$ cat config.mk
export PLATFORM = ihp-sg13g2
export DESIGN_NAME = gpr_wb_ctrl_flat
export DESIGN_NICKNAME = d
export VERILOG_FILES = /design/src/rtl/gpr_pkg.sv /design/src/rtl/gpr_wb_ctrl_if.sv /design/src/rtl/gpr_scoreboard.sv /design/src/rtl/gpr_wb_ctrl.sv /design/src/flat_wrapper.sv
export SDC_FILE = /design/constraint.sdc
export NUM_CORES = 1
export LEC_CHECK = 0
export BUFFER_PORTS_ARGS = -buffer_cell sg13g2_buf_2
export CAP_MARGIN = 20
export CORE_MARGIN = 35
export CORE_UTILIZATION = 54
export DETAILED_ROUTE_END_ITERATION = 16
export PLACE_DENSITY = 0.82
export SLEW_MARGIN = 25
export SYNTH_ARGS = -nofsm -noshare
export SYNTH_HDL_FRONTEND = slang
export SYNTH_SLANG_ARGS = --single-unit
$ cat constraint.sdc
create_clock -name clk -period 1.3 [get_ports clk]
set_input_delay 0.13 -clock clk [delete_from_list [all_inputs] [get_ports clk]]
set_output_delay 0.13 -clock clk [all_outputs]
set_load 0.05 [all_outputs]
$ cat src/rtl/gpr_pkg.sv
// Shared definitions for the RISC-16 register-file writeback path.
package gpr_pkg;

  localparam int unsigned REG_ADDR_W = 3;
  localparam int unsigned NUM_REGS   = 8;
  localparam int unsigned DATA_W     = 16;

  typedef logic [REG_ADDR_W-1:0] reg_addr_t;

  // Which producer owns the register-file write port this cycle
  typedef enum logic [1:0] {
    WB_NONE,
    WB_ALU,
    WB_MEM
  } wb_src_t;

endpackage

$ cat src/rtl/gpr_wb_ctrl_if.sv
// Producer handshakes and register-file write port of the writeback controller.
interface gpr_wb_ctrl_if #(
  parameter int unsigned DATA_W = gpr_pkg::DATA_W
);
  import gpr_pkg::*;

  logic              alu_valid;
  logic              alu_ready;
  reg_addr_t         alu_dest;
  logic [DATA_W-1:0] alu_data;

  logic              mem_valid;
  logic              mem_ready;
  reg_addr_t         mem_dest;
  logic [DATA_W-1:0] mem_data;

  logic              write_en;
  reg_addr_t         write_dest;
  logic [DATA_W-1:0] write_data;

  // Producer / register-file side
  modport master (
    output alu_valid, alu_dest, alu_data,
    output mem_valid, mem_dest, mem_data,
    input  alu_ready, mem_ready,
    input  write_en, write_dest, write_data
  );

  // Writeback controller side
  modport slave (
    input  alu_valid, alu_dest, alu_data,
    input  mem_valid, mem_dest, mem_data,
    output alu_ready, mem_ready,
    output write_en, write_dest, write_data
  );

endinterface

$ cat src/rtl/gpr_scoreboard.sv
// Per-register outstanding-write counters with hazard check ports.
// GPR_WB_FWD_EN adds forward-hit outputs and masks busy on the final pending write.
module gpr_scoreboard
  import gpr_pkg::*;
#(
  parameter int unsigned CNT_W = 2
) (
  input  logic      clk,
  input  logic      rst,
  input  logic      reserve_en,
  input  reg_addr_t reserve_dest,
  input  logic      commit_en,
  input  reg_addr_t commit_dest,
  input  reg_addr_t chk_addr_1,
  input  reg_addr_t chk_addr_2,
  output logic      chk_busy_1,
  output logic      chk_busy_2,
`ifdef GPR_WB_FWD_EN
  output logic      fwd_hit_1,
  output logic      fwd_hit_2,
`endif
  output logic      sb_err
);

  localparam logic [CNT_W-1:0] CNT_MAX = '1;

  logic [NUM_REGS-1:0][CNT_W-1:0] cnt_all;
  logic [NUM_REGS-1:0]            err_vec;
  logic                           sb_err_q;

  for (genvar g = 0; g < NUM_REGS; g++) begin : g_cnt
    logic             res_hit;
    logic             com_hit;
    logic             ovf;
    logic             unf;
    logic [CNT_W-1:0] cnt_q;

    // r0 never accumulates: both hits are suppressed for index 0
    assign res_hit = (g != 0) && reserve_en && (reserve_dest == REG_ADDR_W'(g));
    assign com_hit = (g != 0) && commit_en  && (commit_dest  == REG_ADDR_W'(g));
    assign ovf     = res_hit && !com_hit && (cnt_q == CNT_MAX);
    assign unf     = com_hit && !res_hit && (cnt_q == '0);

    always_ff @(posedge clk) begin
      if (rst) begin
        cnt_q <= '0;
      end else if (res_hit && !com_hit && !ovf) begin
        cnt_q <= cnt_q + CNT_W'(1);
      end else if (com_hit && !res_hit && !unf) begin
        cnt_q <= cnt_q - CNT_W'(1);
      end
    end

    assign cnt_all[g] = cnt_q;
    assign err_vec[g] = ovf || unf;
  end

  always_ff @(posedge clk) begin
    if (rst) begin
      sb_err_q <= 1'b0;
    end else if (|err_vec) begin
      sb_err_q <= 1'b1;
    end
  end

  assign sb_err = sb_err_q;

  logic busy_raw_1;
  logic busy_raw_2;

  assign busy_raw_1 = (chk_addr_1 != '0) && (cnt_all[chk_addr_1] != '0);
  assign busy_raw_2 = (chk_addr_2 != '0) && (cnt_all[chk_addr_2] != '0);

`ifdef GPR_WB_FWD_EN
  assign fwd_hit_1 = commit_en && (commit_dest == chk_addr_1) && (chk_addr_1 != '0);
  assign fwd_hit_2 = commit_en && (commit_dest == chk_addr_2) && (chk_addr_2 != '0);

  // The committing write is the last one pending: decode can take it from the bypass
  assign chk_busy_1 = busy_raw_1 && !(fwd_hit_1 && (cnt_all[chk_addr_1] == CNT_W'(1)));
  assign chk_busy_2 = busy_raw_2 && !(fwd_hit_2 && (cnt_all[chk_addr_2] == CNT_W'(1)));
`else
  assign chk_busy_1 = busy_raw_1;
  assign chk_busy_2 = busy_raw_2;
`endif

endmodule

$ cat src/rtl/gpr_wb_ctrl.sv
// Writeback controller: arbitrates ALU/load results onto the register-file write port.
// Optional bypass outputs are compiled in with GPR_WB_FWD_EN.
module gpr_wb_ctrl
  import gpr_pkg::*;
#(
  parameter int unsigned DATA_W       = gpr_pkg::DATA_W,
  parameter int unsigned STARVE_LIMIT = 4,
  parameter int unsigned CNT_W        = 2
) (
  input  logic              clk,
  input  logic              rst,
  gpr_wb_ctrl_if.slave      bus,
  input  logic              reserve_en,
  input  reg_addr_t         reserve_dest,
  input  reg_addr_t         chk_addr_1,
  input  reg_addr_t         chk_addr_2,
  output logic              chk_busy_1,
  output logic              chk_busy_2,
`ifdef GPR_WB_FWD_EN
  output logic              fwd_hit_1,
  output logic              fwd_hit_2,
  output logic [DATA_W-1:0] fwd_data_1,
  output logic [DATA_W-1:0] fwd_data_2,
`endif
  output logic              sb_err
);

  localparam int unsigned STARVE_W = $clog2(STARVE_LIMIT + 1);

  logic [STARVE_W-1:0] starve_cnt;
  logic                force_alu;
  logic                alu_ready;
  logic                mem_ready;
  wb_src_t             src;
  reg_addr_t           win_dest;
  logic [DATA_W-1:0]   win_data;
  logic                write_en_q;
  reg_addr_t           write_dest_q;
  logic [DATA_W-1:0]   write_data_q;

  // Memory wins unless the ALU has been starved long enough
  assign force_alu = (starve_cnt == STARVE_W'(STARVE_LIMIT));
  assign mem_ready = !force_alu;
  assign alu_ready = !bus.mem_valid || force_alu;

  always_comb begin
    src      = WB_NONE;
    win_dest = '0;
    win_data = '0;
    if (bus.mem_valid && mem_ready) begin
      src      = WB_MEM;
      win_dest = bus.mem_dest;
      win_data = bus.mem_data;
    end else if (bus.alu_valid && alu_ready) begin
      src      = WB_ALU;
      win_dest = bus.alu_dest;
      win_data = bus.alu_data;
    end
  end

  always_ff @(posedge clk) begin
    if (rst) begin
      starve_cnt <= '0;
    end else if (src == WB_ALU) begin
      starve_cnt <= '0;
    end else if (bus.alu_valid && !alu_ready && !force_alu) begin
      starve_cnt <= starve_cnt + STARVE_W'(1);
    end
  end

  // Writes to r0 complete the handshake but never reach the register file
  always_ff @(posedge clk) begin
    if (rst) begin
      write_en_q   <= 1'b0;
      write_dest_q <= '0;
      write_data_q <= '0;
    end else begin
      write_en_q <= (src != WB_NONE) && (win_dest != '0);
      if ((src != WB_NONE) && (win_dest != '0)) begin
        write_dest_q <= win_dest;
        write_data_q <= win_data;
      end
    end
  end

  assign bus.alu_ready  = alu_ready;
  assign bus.mem_ready  = mem_ready;
  assign bus.write_en   = write_en_q;
  assign bus.write_dest = write_dest_q;
  assign bus.write_data = write_data_q;

`ifdef GPR_WB_FWD_EN
  assign fwd_data_1 = write_data_q;
  assign fwd_data_2 = write_data_q;
`endif

  gpr_scoreboard #(
    .CNT_W (CNT_W)
  ) u_scoreboard (
    .clk          (clk),
    .rst          (rst),
    .reserve_en   (reserve_en),
    .reserve_dest (reserve_dest),
    .commit_en    (write_en_q),
    .commit_dest  (write_dest_q),
    .chk_addr_1   (chk_addr_1),
    .chk_addr_2   (chk_addr_2),
    .chk_busy_1   (chk_busy_1),
    .chk_busy_2   (chk_busy_2),
`ifdef GPR_WB_FWD_EN
    .fwd_hit_1    (fwd_hit_1),
    .fwd_hit_2    (fwd_hit_2),
`endif
    .sb_err       (sb_err)
  );

endmodule

$ cat src/flat_wrapper.sv
// flat-port wrapper written by rule: the top's interface ports become plain ports
module gpr_wb_ctrl_flat import gpr_pkg::*;
#(
  parameter int unsigned DATA_W       = gpr_pkg::DATA_W,
  parameter int unsigned STARVE_LIMIT = 4,
  parameter int unsigned CNT_W        = 2
)
  (clk, rst, reserve_en, reserve_dest, chk_addr_1, chk_addr_2, chk_busy_1, chk_busy_2, sb_err, bus_alu_valid, bus_alu_dest, bus_alu_data, bus_mem_valid, bus_mem_dest, bus_mem_data, bus_alu_ready, bus_mem_ready, bus_write_en, bus_write_dest, bus_write_data);
  gpr_wb_ctrl_if #(.DATA_W(DATA_W)) bus_i ();
  input  logic clk;
  input  logic rst;
  input  logic reserve_en;
  input  reg_addr_t reserve_dest;
  input  reg_addr_t chk_addr_1;
  input  reg_addr_t chk_addr_2;
  output logic chk_busy_1;
  output logic chk_busy_2;
  output logic sb_err;
  input wire logic [$bits(bus_i.alu_valid)-1:0] bus_alu_valid;
  input wire logic [$bits(bus_i.alu_dest)-1:0] bus_alu_dest;
  input wire logic [$bits(bus_i.alu_data)-1:0] bus_alu_data;
  input wire logic [$bits(bus_i.mem_valid)-1:0] bus_mem_valid;
  input wire logic [$bits(bus_i.mem_dest)-1:0] bus_mem_dest;
  input wire logic [$bits(bus_i.mem_data)-1:0] bus_mem_data;
  output wire logic [$bits(bus_i.alu_ready)-1:0] bus_alu_ready;
  output wire logic [$bits(bus_i.mem_ready)-1:0] bus_mem_ready;
  output wire logic [$bits(bus_i.write_en)-1:0] bus_write_en;
  output wire logic [$bits(bus_i.write_dest)-1:0] bus_write_dest;
  output wire logic [$bits(bus_i.write_data)-1:0] bus_write_data;
  assign bus_i.alu_valid = bus_alu_valid;
  assign bus_i.alu_dest = bus_alu_dest;
  assign bus_i.alu_data = bus_alu_data;
  assign bus_i.mem_valid = bus_mem_valid;
  assign bus_i.mem_dest = bus_mem_dest;
  assign bus_i.mem_data = bus_mem_data;
  assign bus_alu_ready = bus_i.alu_ready;
  assign bus_mem_ready = bus_i.mem_ready;
  assign bus_write_en = bus_i.write_en;
  assign bus_write_dest = bus_i.write_dest;
  assign bus_write_data = bus_i.write_data;
  gpr_wb_ctrl #(.DATA_W(DATA_W), .STARVE_LIMIT(STARVE_LIMIT), .CNT_W(CNT_W)) u_core (.clk(clk), .rst(rst), .bus(bus_i), .reserve_en(reserve_en), .reserve_dest(reserve_dest), .chk_addr_1(chk_addr_1), .chk_addr_2(chk_addr_2), .chk_busy_1(chk_busy_1), .chk_busy_2(chk_busy_2), .sb_err(sb_err));
endmodule
$ cat ihp-sg13g2_excerpts/config.mk
# Excerpt of ihp-sg13g2/config.mk
# A value set with ?= is a default, which the design's own settings replace.
export DONT_USE_CELLS += \
sg13g2_lgcp_1 \
sg13g2_sighold \
sg13g2_slgcp_1 \
sg13g2_dfrbp_2
export MIN_ROUTING_LAYER    ?= Metal2
export MAX_ROUTING_LAYER    ?= Metal5
$ cat ihp-sg13g2_excerpts/tech.lef
# Excerpt of ihp-sg13g2/lef/sg13g2_tech.lef
LAYER Metal2
  TYPE ROUTING ;
  DIRECTION VERTICAL ;
  PITCH 0.48 ;
  WIDTH 0.20 ;
END Metal2
LAYER Metal3
  TYPE ROUTING ;
  DIRECTION HORIZONTAL ;
  PITCH 0.42 ;
  WIDTH 0.20 ;
END Metal3
LAYER Metal4
  TYPE ROUTING ;
  DIRECTION VERTICAL ;
  PITCH 0.48 ;
  WIDTH 0.20 ;
END Metal4
LAYER Metal5
  TYPE ROUTING ;
  DIRECTION HORIZONTAL ;
  PITCH 0.42 ;
  WIDTH 0.20 ;
END Metal5
# Excerpt of ihp-sg13g2/lef/sg13g2_stdcell.lef
SITE CoreSite
  CLASS CORE ;
  SIZE 0.48 BY 3.78 ;
END CoreSite
$ cat ihp-sg13g2_excerpts/setRC.tcl
# Excerpt of ihp-sg13g2/setRC.tcl
# kohm/um and pF/um, for estimates until the routed wires are extracted.
set_layer_rc -layer Metal2 -resistance 2.53519E-03 -capacitance 1.69121E-04
set_layer_rc -layer Metal3 -resistance 1.54329E-03 -capacitance 1.82832E-04
set_layer_rc -layer Metal4 -resistance 6.31424E-04 -capacitance 1.66454E-04
set_layer_rc -layer Metal5 -resistance 6.84051E-04 -capacitance 8.57431E-05
set_wire_rc -signal -resistance 2.07259E-03 -capacitance 1.73072E-04
set_wire_rc -clock -resistance 2.48603E-03 -capacitance 1.44812E-04
$ cat ihp-sg13g2_excerpts/cells.lib
/* Excerpt of the cell library that the flow read, with its values unchanged. Cells: for some kinds
   of gate, the type with the most instances after synthesis of run 1. It also covers part of the
   worst setup path after layout of run 1. Some of that path's arcs have their delay table, in full.
   Where several tables fit an arc's edges, the slowest sets its delay; tables that set no delay on
   this path are left out. Other cells, attributes and tables are omitted. */
/* ihp-sg13g2/lib/sg13g2_stdcell_typ_1p20V_25C.lib */
library (sg13g2_stdcell_typ_1p20V_25C) {
  delay_model : table_lookup;
  capacitive_load_unit (1,pf);
  leakage_power_unit : "1pW";
  time_unit : "1ns";
  voltage_unit : "1V";
  nom_temperature : 25;
  nom_voltage : 1.2;
  operating_conditions (sg13g2_stdcell_typ_1p20V_25C) {
    process : 1;
    temperature : 25;
    voltage : 1.2;
  }
  lu_table_template (TIMING_DELAY_7x7ds1) {
    variable_1 : input_net_transition;
    variable_2 : total_output_net_capacitance;
  }
  cell (sg13g2_a21oi_2) {
    area : 14.5152;
    pin (Y) {
      direction : "output";
      function : "!((A1*A2)+B1)";
      max_capacitance : 0.6;
      timing () {
        related_pin : "A1";
        timing_sense : negative_unate;
        timing_type : combinational;
        cell_fall (TIMING_DELAY_7x7ds1) {
          index_1 ("0.0186, 0.0966, 0.174, 0.3294, 0.6408, 1.263, 2.5074");
          index_2 ("0.001, 0.0468, 0.078, 0.1296, 0.216, 0.36, 0.6");
          values ( \
            "0.0360945, 0.133629, 0.197825, 0.303535, 0.480483, 0.774502, 1.26474", \
            "0.0637239, 0.17566, 0.240317, 0.346135, 0.522742, 0.817585, 1.30751", \
            "0.0806653, 0.212489, 0.280869, 0.38807, 0.564745, 0.85905, 1.34941", \
            "0.103948, 0.270867, 0.350547, 0.467041, 0.647822, 0.942339, 1.43191", \
            "0.136403, 0.357858, 0.45845, 0.598073, 0.801582, 1.10925, 1.60085", \
            "0.179835, 0.48178, 0.614215, 0.795996, 1.04603, 1.40259, 1.93011", \
            "0.237309, 0.647697, 0.831107, 1.07427, 1.40553, 1.85557, 2.48591" \
          );
        }
      }
    }
    pin (A1) {
      direction : "input";
      capacitance : 0.00581304;
      rise_capacitance : 0.00575811;
      fall_capacitance : 0.00586796;
    }
    pin (A2) {
      direction : "input";
      capacitance : 0.00608028;
      rise_capacitance : 0.00617136;
      fall_capacitance : 0.0059892;
    }
    pin (B1) {
      direction : "input";
      capacitance : 0.00564011;
      rise_capacitance : 0.00578165;
      fall_capacitance : 0.00549856;
    }
  }
  cell (sg13g2_dfrbpq_1) {
    area : 48.9888;
    cell_leakage_power : 510.516;
    pin (Q) {
      direction : "output";
      function : "IQ";
      max_capacitance : 0.3;
    }
    pin (CLK) {
      direction : "input";
      capacitance : 0.00276968;
      rise_capacitance : 0.00296935;
      fall_capacitance : 0.00253673;
    }
    pin (D) {
      direction : "input";
      capacitance : 0.00141962;
      rise_capacitance : 0.00140953;
      fall_capacitance : 0.00142972;
    }
    pin (RESET_B) {
      direction : "input";
      capacitance : 0.00508666;
      rise_capacitance : 0.00509659;
      fall_capacitance : 0.00507838;
    }
    ff (IQ,IQN) {
      clear : "RESET_B'";
      clocked_on : "CLK";
      next_state : "D";
    }
  }
  cell (sg13g2_mux2_2) {
    area : 19.9584;
    pin (X) {
      direction : "output";
      function : "(!S*A0)+(S*A1)";
      max_capacitance : 0.6;
      timing () {
        related_pin : "S";
        timing_sense : negative_unate;
        timing_type : combinational;
        when : "(A0 * !A1)";
        cell_rise (TIMING_DELAY_7x7ds1) {
          index_1 ("0.0186, 0.0966, 0.174, 0.3294, 0.6408, 1.263, 2.5074");
          index_2 ("0.001, 0.0468, 0.078, 0.1296, 0.216, 0.36, 0.6");
          values ( \
            "0.127595, 0.205286, 0.249364, 0.321305, 0.441252, 0.640498, 0.972664", \
            "0.161034, 0.238787, 0.282912, 0.354887, 0.474792, 0.674852, 1.00671", \
            "0.181965, 0.259622, 0.303755, 0.375725, 0.495725, 0.69525, 1.02751", \
            "0.21151, 0.289257, 0.333334, 0.405353, 0.525239, 0.724668, 1.0569", \
            "0.252583, 0.330581, 0.37461, 0.446701, 0.566777, 0.766128, 1.09824", \
            "0.30482, 0.38338, 0.427428, 0.499515, 0.619597, 0.819121, 1.15126", \
            "0.370328, 0.450551, 0.494739, 0.566805, 0.686746, 0.886563, 1.21884" \
          );
        }
      }
    }
    pin (A0) {
      direction : "input";
      capacitance : 0.00277208;
      rise_capacitance : 0.00281155;
      fall_capacitance : 0.0027326;
    }
    pin (A1) {
      direction : "input";
      capacitance : 0.00287527;
      rise_capacitance : 0.00291488;
      fall_capacitance : 0.00283566;
    }
    pin (S) {
      direction : "input";
      capacitance : 0.00504218;
      rise_capacitance : 0.0050886;
      fall_capacitance : 0.00499575;
    }
  }
  cell (sg13g2_nand2_1) {
    area : 7.2576;
    cell_leakage_power : 81.2456;
    pin (Y) {
      direction : "output";
      function : "!(A*B)";
      max_capacitance : 0.3;
    }
    pin (A) {
      direction : "input";
      capacitance : 0.00288593;
      rise_capacitance : 0.00292764;
      fall_capacitance : 0.00284422;
    }
    pin (B) {
      direction : "input";
      capacitance : 0.00297812;
      rise_capacitance : 0.00309603;
      fall_capacitance : 0.0028602;
    }
  }
  cell (sg13g2_nor2_1) {
    area : 7.2576;
    cell_leakage_power : 82.9235;
    pin (Y) {
      direction : "output";
      function : "!(A+B)";
      max_capacitance : 0.3;
    }
    pin (A) {
      direction : "input";
      capacitance : 0.00304068;
      rise_capacitance : 0.00301218;
      fall_capacitance : 0.00306918;
    }
    pin (B) {
      direction : "input";
      capacitance : 0.00291906;
      rise_capacitance : 0.00299277;
      fall_capacitance : 0.00284534;
    }
  }
  cell (sg13g2_o21ai_1) {
    area : 9.072;
    cell_leakage_power : 126.64;
    pin (Y) {
      direction : "output";
      function : "!((A1+A2)*B1)";
      max_capacitance : 0.3;
    }
    pin (A1) {
      direction : "input";
      capacitance : 0.00337155;
      rise_capacitance : 0.00346418;
      fall_capacitance : 0.00327892;
    }
    pin (A2) {
      direction : "input";
      capacitance : 0.0033406;
      rise_capacitance : 0.00352754;
      fall_capacitance : 0.00315366;
    }
    pin (B1) {
      direction : "input";
      capacitance : 0.00320963;
      rise_capacitance : 0.00329962;
      fall_capacitance : 0.00311964;
    }
  }
}
Use of the excerpt's cells after synthesis of run 1
{"lib_cell": "nand2_1", "n": 54, "area_um2": 391.9}
{"lib_cell": "nor2_1", "n": 49, "area_um2": 355.6}
{"lib_cell": "dfrbpq_1", "n": 38, "area_um2": 1861.6}
{"lib_cell": "o21ai_1", "n": 35, "area_um2": 317.5}
{"lib_cell": "a21oi_2", "n": 1, "area_um2": 14.5}
{"lib_cell": "types not in the excerpt (27)", "n": 153, "area_um2": 1640.1}
{"lib_cell": "all cells", "n": 330, "area_um2": 4581.2}

Worst setup path after layout of run 1, arc by arc
Extracted parasitics: loads include the wires, and delays are computed at the effective capacitance, not at the whole load.
{"block": "layout_launch", "path_kind": "reg2reg", "launch_clk_at_ns": 0.2138}
{"lib_cell": "dfrbpq_1", "arc": "CLK -> Q", "edge_in_out": "rise -> rise", "wire_delay_in_ns": 0.0000, "in_slew_ns": 0.0377, "output_load_pF": 0.0180, "cell_delay_ns": 0.2151, "out_arrival_ns": 0.4288}
{"lib_cell": "nor2b_2", "arc": "B_N -> Y", "edge_in_out": "rise -> rise", "wire_delay_in_ns": 0.0002, "in_slew_ns": 0.0809, "output_load_pF": 0.0145, "cell_delay_ns": 0.1488, "out_arrival_ns": 0.5778}
{"lib_cell": "a21oi_2", "arc": "A1 -> Y", "edge_in_out": "rise -> fall", "wire_delay_in_ns": 0.0001, "in_slew_ns": 0.0828, "output_load_pF": 0.0280, "cell_delay_ns": 0.1231, "out_arrival_ns": 0.7010}
{"lib_cell": "mux2_2", "arc": "S -> X", "edge_in_out": "fall -> rise", "wire_delay_in_ns": 0.0002, "in_slew_ns": 0.1030, "output_load_pF": 0.0172, "cell_delay_ns": 0.1902, "out_arrival_ns": 0.8915}
{"lib_cell": "nor2b_2", "arc": "B_N -> Y", "edge_in_out": "rise -> rise", "wire_delay_in_ns": 0.0001, "in_slew_ns": 0.0544, "output_load_pF": 0.0247, "cell_delay_ns": 0.1660, "out_arrival_ns": 1.0576}
{"lib_cell": "buf_2", "arc": "A -> X", "edge_in_out": "rise -> rise", "wire_delay_in_ns": 0.0003, "in_slew_ns": 0.1202, "output_load_pF": 0.0142, "cell_delay_ns": 0.1216, "out_arrival_ns": 1.1794}
{"lib_cell": "nor2_1", "arc": "A -> Y", "edge_in_out": "rise -> fall", "wire_delay_in_ns": 0.0001, "in_slew_ns": 0.0428, "output_load_pF": 0.0071, "cell_delay_ns": 0.0490, "out_arrival_ns": 1.2286}
{"lib_cell": "nor3_1", "arc": "C -> Y", "edge_in_out": "fall -> rise", "wire_delay_in_ns": 0.0001, "in_slew_ns": 0.0398, "output_load_pF": 0.0052, "cell_delay_ns": 0.0995, "out_arrival_ns": 1.3282}
{"block": "layout_capture", "arrival_time_ns": 1.3282, "required_time_ns": 1.3778, "path_slack_ns": 0.0496}

==> qor.csv, run 1 <==
metric;value;unit
status;completed;
final critical-path share of the clock period;96.2;%
post-route worst hold slack;0.114;ns
Vias;2489;
relative slew slack;90.7;%
Buffers on Ports;76;
clock tree from TritonCTS;done;
library cell appearing most often on the critical path;sg13g2_nor2b_2;
proportion of synthesized chip area in sequential cells;40.6;%
Slowest cell on crit path;sg13g2_dfrbpq_1;
startpoint kind of the worst setup timing path;flip-flop;
largest net degree at the start of global routing;9;
worst endpoint required time;1.38;ns
multiplexer share of the synthesized area;2.46;%
area share of the largest cell type after synthesis;40.6;%
cell row count;23;
Clock Pin Slew Worst Setup and Hold Paths;0.04;ns
setup-violating endpoint count in the final report;0;
share of cells above drive strength 1;24.9;%
post-route insts no fill;465;
peak fanout along the critical path;6;
CTS H-tree lvls;3;
1st-iter DRT viols;108;
total congestion overflow after global routing;0;
total count of max-transition violations in the final report;0;
category of the most critical setup path;reg -> reg;
I/O pin total;77;
Bufs and invs on worst path;1;
launch instance of the worst min-delay path;bus_mem_valid;
antenna-violating nets left;0;
final estimated routing congestion in global placement;0.548;
fill cell instance count of the final layout;402;
Internal Power;2.11;mW
final setup slack of the worst path;0.0496;ns
type of the most critical hold path;in -> reg;
number of antenna diodes;0;
via/cell ratio;5.35;
total detailed-routing wirelength;10.5;mm
origin of the worst setup path;u_core.starve_cnt[2];
peak supply drop;5310;uV
placed wire-length estimate;8.86;mm
number of max-fanout violations in the final report;0;
die span in y;162;um
mean instance size in the synthesized netlist;13.9;sq um
clock buffer depth;2;
final non-filler cell area;5730;sq um
count of warnings emitted by yosys;1;
Comb power frac;18.0;%
vias in the first global route;2450;
Sw Ratio;22.4;%
critical path's top delay family;simple AND/OR/NAND/NOR gates;
final-report hold violation count;0;
Wirelength per Cell;22.6;um
power density of the placed cells;474;nW/um^2
MaxCap Viol Count;0;
cell area after placement;5540;sq um
LEAKAGE;167;nW
clock network latency to the later pin of the worst-skew pair;0.22;ns
total CTS buffers;9;
maximum clock rate;0.800;GHz
Die Outline Area;26300;sq um
number of tapcells;0;
router iterations before antenna repair;4;
core area;7970;sq um
worst reg2reg startpoint;u_core.starve_cnt[2];
peak per-stage delay on the critical path;0.22;ns
Netlist Area Pre-Place;4580;sq um
clock period minus final worst setup slack;1.25;ns
first-pass GRT wire length;15.6;mm
power consumption;2.71;mW
initial core utilization;57.5;%
Clock Power Share;19.5;%
Synth area leaders;sg13g2_dfrbpq_1 (41%), sg13g2_nand2_1 (8.6%), sg13g2_nor2_1 (7.8%);
post-synthesis cell count;330;
Layout Nets;517;
placement-stage worst setup slack;-0.0284;ns
share of the synthesized area in compound gates (AO/OA/AOI/OAI);13.9;%
critical path endpoint category;flip-flop;
setup repair after global routing missed its margin;false;
Yosys cell types;32;
Final Skew;0.00701;ns
Main synth FF type;sg13g2_dfrbpq_1;
width of the chip;162;um
parity-gate share of the synthesized area counting xor and xnor cells;0;%
Overall Global Routing Usage;5.32;%
Num Clock Sinks;38;
area share of and/or/nand/nor cells after synthesis;38.8;%
count of unresolved DRC violations after routing;0;
synthesis-stage register bit count;38;
largest area contributor in the netlist;sg13g2_dfrbpq_1;
endpoint arrival time on the critical path;1.33;ns
transition time at the pin with the least slew margin;0.232;ns
register share of total power;62.5;%
antenna violations before repair;0;
Critical Path, Cell by Cell;nor2b_2 -> a21oi_2 -> mux2_2 -> nor2b_2 -> buf_2 -> nor2_1 -> nor3_1;
library cell used as clock root buffer;sg13g2_buf_4;
number of placed instances, taps included;450;
power spent charging and discharging nets;0.607;mW
main combinational cell family by area after synthesis;simple AND/OR/NAND/NOR gates;
P&R area growth vs syn;25.1;%
-- placed cells by master, fill, tap and decap left out, types with 9 or more instances in the layout --
cell type and count:
sg13g2_nor3_2 9, sg13g2_tiehi 38, sg13g2_nor3_1 18, sg13g2_buf_1 18, sg13g2_a21oi_1 24, sg13g2_buf_2 81
sg13g2_and2_1 9, sg13g2_nor2_1 49, sg13g2_nand2_1 54, sg13g2_buf_4 11, sg13g2_o21ai_1 35, sg13g2_dfrbpq_1 38
sg13g2_nand2b_1 10, sg13g2_nand3_1 13, sg13g2_nor2_2 10
-- routing by layer --
| layer | track usage (%) | wire length (um) | vias to the layer above |
|---|---|---|---|
| Metal1 | - | - | 1386 |
| Metal2 | 13.8 | 5750 | 1056 |
| Metal3 | 8.05 | 4310 | 47 |
| Metal4 | 0 | 455 | 0 |
| Metal5 | 0 | 0 | - |
-- worst paths after layout --
check,endpoint,slack (ns),cells past startpoint
setup / recovery,u_core.bus.write_data[7],0.05,7
hold / removal,u_core.starve_cnt[2],0.11,3
setup reg to reg,u_core.bus.write_data[7],0.05,7
hold reg to reg,u_core.bus.write_data[8],0.32,2
-- power groups by stage --
stage / combinational (mW) / clock, mW / sequential (mW)
floorplan: 0.234 / 0 / 1.81
global placement: 0.468 / 0 / 1.71
detailed placement: 0.478 / 0 / 1.72
CTS: 0.481 / 0.549 / 1.70
global route: 0.530 / 0.593 / 1.70
finish: 0.488 / 0.529 / 1.70
-- Yosys cell counts, drive strengths merged (4+ instances only) --
library cell,count
o21ai,35
nand2,54
and2,9
dfrbpq,38
nor2,59
nand2b,11
buf,14
inv,5
nor2b,10
nand3,13
a21oi,25
or2,5
nand3b,4
nor3,27
-- kinds of logic (layout without fill, tap and decap cells) --
| logic type | after synthesis | after routing |
|---|---|---|
| muxes | 4 | 4 |
| other | 1 | 38 |
| DFF | 38 | 38 |
| buffers and inverters | 19 | 117 |
| and+or+nand+nor | 201 | 201 |
| AOI/OAI and AO/OA | 67 | 67 |
-- worst min-delay path, delay by kind of cell --
family / cells / cell delay [ns]
AO/OA/AOI/OAI: 1 / 0.05
buffers and inverters: 1 / 0.07
AND/OR/NAND/NOR: 1 / 0.04
-- registers in the layout, indices dropped and copies added, names as in the netlist --
signal                           flops
u_core.bus.write_dest                3
u_core.u_scoreboard.sb_err           1
u_core.bus.write_data               16
u_core.bus.write_en                  1
u_core.u_scoreboard.g_cnt.cnt_q     14
u_core.starve_cnt                    3
-- area by class of cell --
class                   count  area (sq um)  share of cell area, %
clock buffers               9           131                   2.28
clock inverters             2          10.9                  0.190
inverters                   5          27.2                  0.475
multi-input cells         272          2530                   44.1
flip-flops and latches     38          1860                   32.5
tie cells                  38           276                   4.81
repair buffers            101           894                   15.6
-- per-stage QoR --
| stage | setup TNS (ns) | util [%] |
|---|---|---|
| 5_1_grt | 0 | 71.9 |
| 2_1_floorplan | 0 | - |
| 6_report | 0 | 71.9 |
| 3_5_place_dp | -0.160 | 69.5 |
| 4_1_cts | 0 | 71.2 |
| 3_3_place_gp | 0 | 69.5 |
-- repair_timing --
item	CTS	global route
setup buffers	0	4
pin swaps	0	1
hold buffers	0	0
endpoints found under the setup margin	8	16
resized for setup	1	8
(Power assumes the default switching activity.)
==> run 2, diff against run 1 <==
--- a/config.mk
+++ b/config.mk
@@ -7,10 +7,12 @@
 export LEC_CHECK = 0
 export BUFFER_PORTS_ARGS = -buffer_cell sg13g2_buf_2
 export CAP_MARGIN = 20
+export CORE_ASPECT_RATIO = 1.1
 export CORE_MARGIN = 35
 export CORE_UTILIZATION = 54
 export DETAILED_ROUTE_END_ITERATION = 16
 export PLACE_DENSITY = 0.82
+export SETUP_SLACK_MARGIN = 0.05
 export SLEW_MARGIN = 25
 export SYNTH_ARGS = -nofsm -noshare
 export SYNTH_HDL_FRONTEND = slang
==> run 2 against run 1 <==
  * Final area rose by 1.1%
  * Clock skew fell by 0.0018 ns
  * Highest routed layer unchanged
  * Non-clock buffer count increased by 4
  * Global-route usage hardly changed
  * Worst setup slack better by 0.032 ns
  * Sequential cell count unchanged
  * Via count rose by 1.6%
  * Wire length rose by 0.64%
  * Sequential share of layout area decreased by 0.30 points
  * Worst hold slack worse by 0.023 ns
  * Die area hardly changed
==> qor.csv, run 2 (synthesized netlist as in run 1, its figures left out) <==
metric;value;unit
final-report hold violation count;0;
largest net degree at the start of global routing;9;
end of the worst register-to-register path;u_core.bus.write_data[0];
Buffers on Ports;76;
width of the chip;158;um
number of placed instances, taps included;450;
antenna-violating nets left;0;
peak supply drop;8070;uV
clock buffer depth;2;
setup repair after global routing missed its margin;true;
most utilized layer in the global route result;Metal2;
library cell appearing most often on the critical path;sg13g2_nor2b_2;
total CTS buffers;9;
clock tree from TritonCTS;done;
setup TNS;0;ns
final critical-path share of the clock period;93.7;%
number of tapcells;0;
MaxCap Viol Count;0;
share of cells above drive strength 1;25.2;%
peak fanout along the critical path;6;
WHS Path Cells;2;
commonest non-fill, non-tap cell in the layout;sg13g2_buf_2;
placed wire-length estimate;8.87;mm
Wirelength per Cell;22.6;um
LEAKAGE;161;nW
Slowest cell on crit path;sg13g2_nor2b_2;
first-pass GRT wire length;15.6;mm
Layout Nets;521;
core area;7930;sq um
clock period minus final worst setup slack;1.22;ns
die span in y;167;um
cell row count;24;
final estimated routing congestion in global placement;0.565;
post-route insts no fill;469;
Vias;2530;
total congestion overflow after global routing;0;
worst reg2reg startpoint;u_core.starve_cnt[2];
maximum clock rate;0.821;GHz
hold buffers post-CTS;0;
Hold Path Sink;u_core.bus.write_data[8];
1st-iter DRT viols;173;
I/O pin total;77;
Worst Reg2Reg Path Length in Cells;7;
Overall Global Routing Usage;5.31;%
Critical Path, Cell by Cell;nor2b_2 -> a21oi_2 -> mux2_1 -> nor2b_2 -> buf_2 -> nor2_1 -> nor3_2;
antenna violations before repair;0;
library cell used as clock root buffer;sg13g2_buf_4;
initial core utilization;57.8;%
status;completed;
via/cell ratio;5.39;
top library cells by usage in the layout, fill and taps aside;sg13g2_buf_2 (78), sg13g2_nand2_1 (54), sg13g2_nor2_1 (47);
final non-filler cell area;5800;sq um
total count of max-transition violations in the final report;0;
P&R area growth vs syn;26.5;%
launch instance of the worst min-delay path;rst;
Metal2 capacity usage during global routing;12.6;%
setup-violating endpoint count in the final report;0;
peak per-stage delay on the critical path;0.22;ns
critical path endpoint category;flip-flop;
power density of the placed cells;467;nW/um^2
number of max-fanout violations in the final report;0;
number of antenna diodes;0;
Num Clock Sinks;38;
router iterations before antenna repair;4;
number of flip-flops under the largest register name;16;
clock network latency to the later pin of the worst-skew pair;0.22;ns
Final Skew;0.00517;ns
origin of the worst setup path;u_core.starve_cnt[2];
count of unresolved DRC violations after routing;0;
vias in the first global route;2454;
Die Outline Area;26300;sq um
Metal3 layer usage reported by global route;8.92;%
type of the most critical hold path;in -> reg;
worst endpoint required time;1.40;ns
relative slew slack;90.5;%
register-to-register setup slack;0.08;ns
total detailed-routing wirelength;10.6;mm
CTS H-tree lvls;3;
Metal4 GRT Util;0;%
cell area after placement;5540;sq um
endpoint arrival time on the critical path;1.31;ns
Clock Pin Slew Worst Setup and Hold Paths;0.04;ns
transition time at the pin with the least slew margin;0.238;ns
Util after Layout;73.1;%
category of the most critical setup path;reg -> reg;
startpoint kind of the worst setup timing path;flip-flop;
## run 2: cell count changes in the layout (fill, tap and decap cells not counted), sizes merged
cell	change
buf	+4
## run 2: timing repair
action	4_1_cts	5_1_grt
gates resized for setup	0	10
endpoints found under the setup margin	16	20
pin swaps	0	1
setup buffers	2	6
## run 2: how the worst max path moves through the flow
stage | to | slack, ns | cells past startpoint
final | u_core.bus.write_data[0] | 0.08 | 7
after floorplan | u_core.bus.write_data[0] | 0.16 | 8
after global routing | u_core.bus.write_data[14] | 0.02 | 7
after CTS | u_core.bus.write_data[13] | 0.04 | 7
after global placement | u_core.bus.write_data[10] | 0.11 | 7
after detailed placement | u_core.bus.write_data[7] | 0.03 | 7
## run 2: power by group
part | switching [mW] | internal, mW
clock | 0.253 | 0.258
combinational | 0.302 | 0.193
sequential | 0.0349 | 1.66
total | 0.590 | 2.12
## run 2: cell type report
cell class              count  area, sq um
multi-input cells         272         2530
fillers                   388         2130
flip-flops and latches     38         1870
repair buffers            105          951
tie cells                  38          276
clock buffers               9          131
inverters                   5         27.2
clock inverters             2         10.9
## run 2: per-stage QoR
stage / hold slack (ns) / worst slack (ns) / power, mW
after floorplan: 0.239 / 0.158 / 2.04
after global placement: 0.301 / 0.109 / 2.19
final: 0.0906 / 0.0813 / 2.71
after global routing: 0.0676 / 0.0151 / 2.82
after detailed placement: 0.307 / 0.0268 / 2.20
after CTS: 0.0748 / 0.0410 / 2.71
## run 2: worst max-delay path: cells and delay by family (launching register included)
kind | cells | cell delay, ns
AND/OR/NAND/NOR | 4 | 0.44
AO/OA/AOI/OAI | 1 | 0.11
multiplexers | 1 | 0.19
buffers and inverters | 1 | 0.15
flip-flops | 1 | 0.19
## run 2: routing by layer
metal	wire length (um)	share of wire, %
Metal5	0	0
Metal4	126	1.2
Metal2	5690	54
Metal3	4760	45
==> run 3, diff against run 2 <==
--- a/config.mk
+++ b/config.mk
@@ -7,7 +7,7 @@
 export LEC_CHECK = 0
 export BUFFER_PORTS_ARGS = -buffer_cell sg13g2_buf_2
 export CAP_MARGIN = 20
-export CORE_ASPECT_RATIO = 1.1
+export CORE_ASPECT_RATIO = 0.75
 export CORE_MARGIN = 35
 export CORE_UTILIZATION = 54
 export DETAILED_ROUTE_END_ITERATION = 16
==> run 3 against run 2 <==
  * Largest cell class unchanged
  * Via count up 1.6%
  * Non-clock buffer count down 4
  * Clock power up 3%
  * Wire length up 4.9%
  * Global-route usage up 0.38 points
  * Worst hold slack worse by 0.034 ns
  * Count of clock-buffer cells in the layout unchanged
  * Die area up 0.45%
  * Critical endpoint is now u_core.bus.write_data[15]
  * Clock skew up 0.00063 ns
  * Sequential cell count unchanged
  * Critical path depth unchanged
==> qor.csv, run 3 (synthesized netlist as in run 1, its figures left out) <==
metric;value;unit
Util after Layout;71.7;%
final-report hold violation count;0;
Layout Nets;517;
power spent charging and discharging nets;0.612;mW
1st-iter DRT viols;139;
CTS H-tree lvls;3;
clock period minus final worst setup slack;1.22;ns
worst endpoint required time;1.40;ns
first-pass GRT wire length;17.0;mm
relative slew slack;91.1;%
type of the most critical hold path;in -> reg;
number of antenna diodes;0;
startpoint kind of the worst setup timing path;flip-flop;
Sw Ratio;22.5;%
cell area after placement;5550;sq um
Internal Power;2.11;mW
Clock Power Share;19.3;%
clock buffer depth;2;
Wirelength per Cell;23.9;um
Buffers on Ports;76;
final critical-path share of the clock period;94.1;%
category of the most critical setup path;reg -> reg;
share of cells above drive strength 1;25.4;%
Comb power frac;18.2;%
critical path endpoint category;flip-flop;
cell row count;20;
transition time at the pin with the least slew margin;0.224;ns
end of the worst register-to-register path;u_core.bus.write_data[15];
peak supply drop;5550;uV
commonest non-fill, non-tap cell in the layout;sg13g2_buf_2;
total CTS buffers;9;
width of the chip;176;um
setup repair after global routing missed its margin;true;
vias in the first global route;2604;
I/O pin total;77;
number of flip-flops under the largest register name;16;
Final Skew;0.00579;ns
endpoint arrival time on the critical path;1.32;ns
status;completed;
MaxCap Viol Count;0;
Clock Pin Slew Worst Setup and Hold Paths;0.04;ns
initial core utilization;57.1;%
final non-filler cell area;5750;sq um
P&R area growth vs syn;25.5;%
placed wire-length estimate;9.25;mm
worst reg2reg startpoint;u_core.starve_cnt[2];
LEAKAGE;167;nW
final estimated routing congestion in global placement;0.526;
hold buffers post-CTS;0;
count of unresolved DRC violations after routing;0;
largest net degree at the start of global routing;9;
Overall Global Routing Usage;5.69;%
antenna violations before repair;0;
Num Clock Sinks;38;
core area;8020;sq um
setup TNS;0;ns
setup-violating endpoint count in the final report;0;
via/cell ratio;5.53;
library cell appearing most often on the critical path;sg13g2_nor2b_2;
total congestion overflow after global routing;0;
register share of total power;62.5;%
library cell used as clock root buffer;sg13g2_buf_4;
clock tree from TritonCTS;done;
total detailed-routing wirelength;11.1;mm
Worst Reg2Reg Path Length in Cells;7;
number of max-fanout violations in the final report;0;
Vias;2571;
WHS Path Cells;2;
Critical Path, Cell by Cell;nor2b_2 -> a21oi_2 -> mux2_1 -> nor2b_2 -> buf_4 -> nor2_1 -> nor3_2;
peak per-stage delay on the critical path;0.21;ns
register-to-register setup slack;0.08;ns
peak fanout along the critical path;8;
router iterations before antenna repair;4;
number of tapcells;0;
total count of max-transition violations in the final report;0;
origin of the worst setup path;u_core.starve_cnt[2];
Die Outline Area;26400;sq um
top library cells by usage in the layout, fill and taps aside;sg13g2_buf_2 (79), sg13g2_nand2_1 (54), sg13g2_nor2_1 (46);
clock network latency to the later pin of the worst-skew pair;0.23;ns
worst setup path endpoint;u_core.bus.write_data[15];
die span in y;150;um
maximum clock rate;0.818;GHz
antenna-violating nets left;0;
Slowest cell on crit path;sg13g2_dfrbpq_1;
power density of the placed cells;473;nW/um^2
[run 3: changes by cell type in the layout (fill, tap and decap cells not counted), sizes merged]
cell	delta
buf	-4
[run 3: area by class of cell]
class / count / area, sq um
Clock inverter: 2 / 10.9
Inverter: 5 / 27.2
Timing Repair Buffer: 101 / 905
Tie cell: 38 / 276
Sequential cell: 38 / 1860
Clock buffer: 9 / 131
Multi-Input combinational cell: 272 / 2540
Fill cell: 411 / 2270
[run 3: per-layer routing]
layer   track usage, %  wire length (um)  share of wire [%]  vias up
Metal3            8.16              4370                 39       43
Metal4               0               168                1.5        2
Metal2            15.4              6550                 59     1141
Metal1               -                 -                  -     1385
Metal5               0                 4              0.036        -
[run 3: worst min-delay path by stage]
stage                       start                        to
floorplan           bus_mem_valid      u_core.starve_cnt[2]
global placement              rst  u_core.bus.write_data[9]
detailed placement            rst  u_core.bus.write_data[9]
CTS                           rst  u_core.bus.write_data[9]
global route                  rst  u_core.bus.write_data[9]
finish                        rst  u_core.bus.write_data[9]
[run 3: power by group through the flow]
stage                     clock, mW  combinational [mW]  sequential, mW
after CTS                     0.540               0.487            1.70
after detailed placement          0               0.483            1.72
after global routing          0.578               0.539            1.70
after floorplan                   0               0.234            1.81
after global placement            0               0.471            1.72
final                         0.525               0.494            1.70
[run 3: worst max-delay path: cells and delay by family (launching register included)]
family	cells	cell delay, ns
compound gates	1	0.11
mux	1	0.19
flops	1	0.21
buf+inv	1	0.14
simple gates	4	0.46
[run 3: what timing repair did]
action                                  CTS  global route
setup buffers                             2             2
endpoints found under the setup margin    8            20
gates resized for setup                   0             9
[run 3: stage by stage]
stage / hold WS, ns / worst slack, ns / power, mW / std cells
floorplan: 0.239 / 0.158 / 2.04 / 367
CTS: 0.0509 / 0.0631 / 2.73 / 463
detailed placement: 0.293 / 0.0213 / 2.20 / 450
global route: 0.0453 / 0.0148 / 2.82 / 465
global placement: 0.294 / 0.127 / 2.19 / 450
finish: 0.0567 / 0.0771 / 2.72 / 465
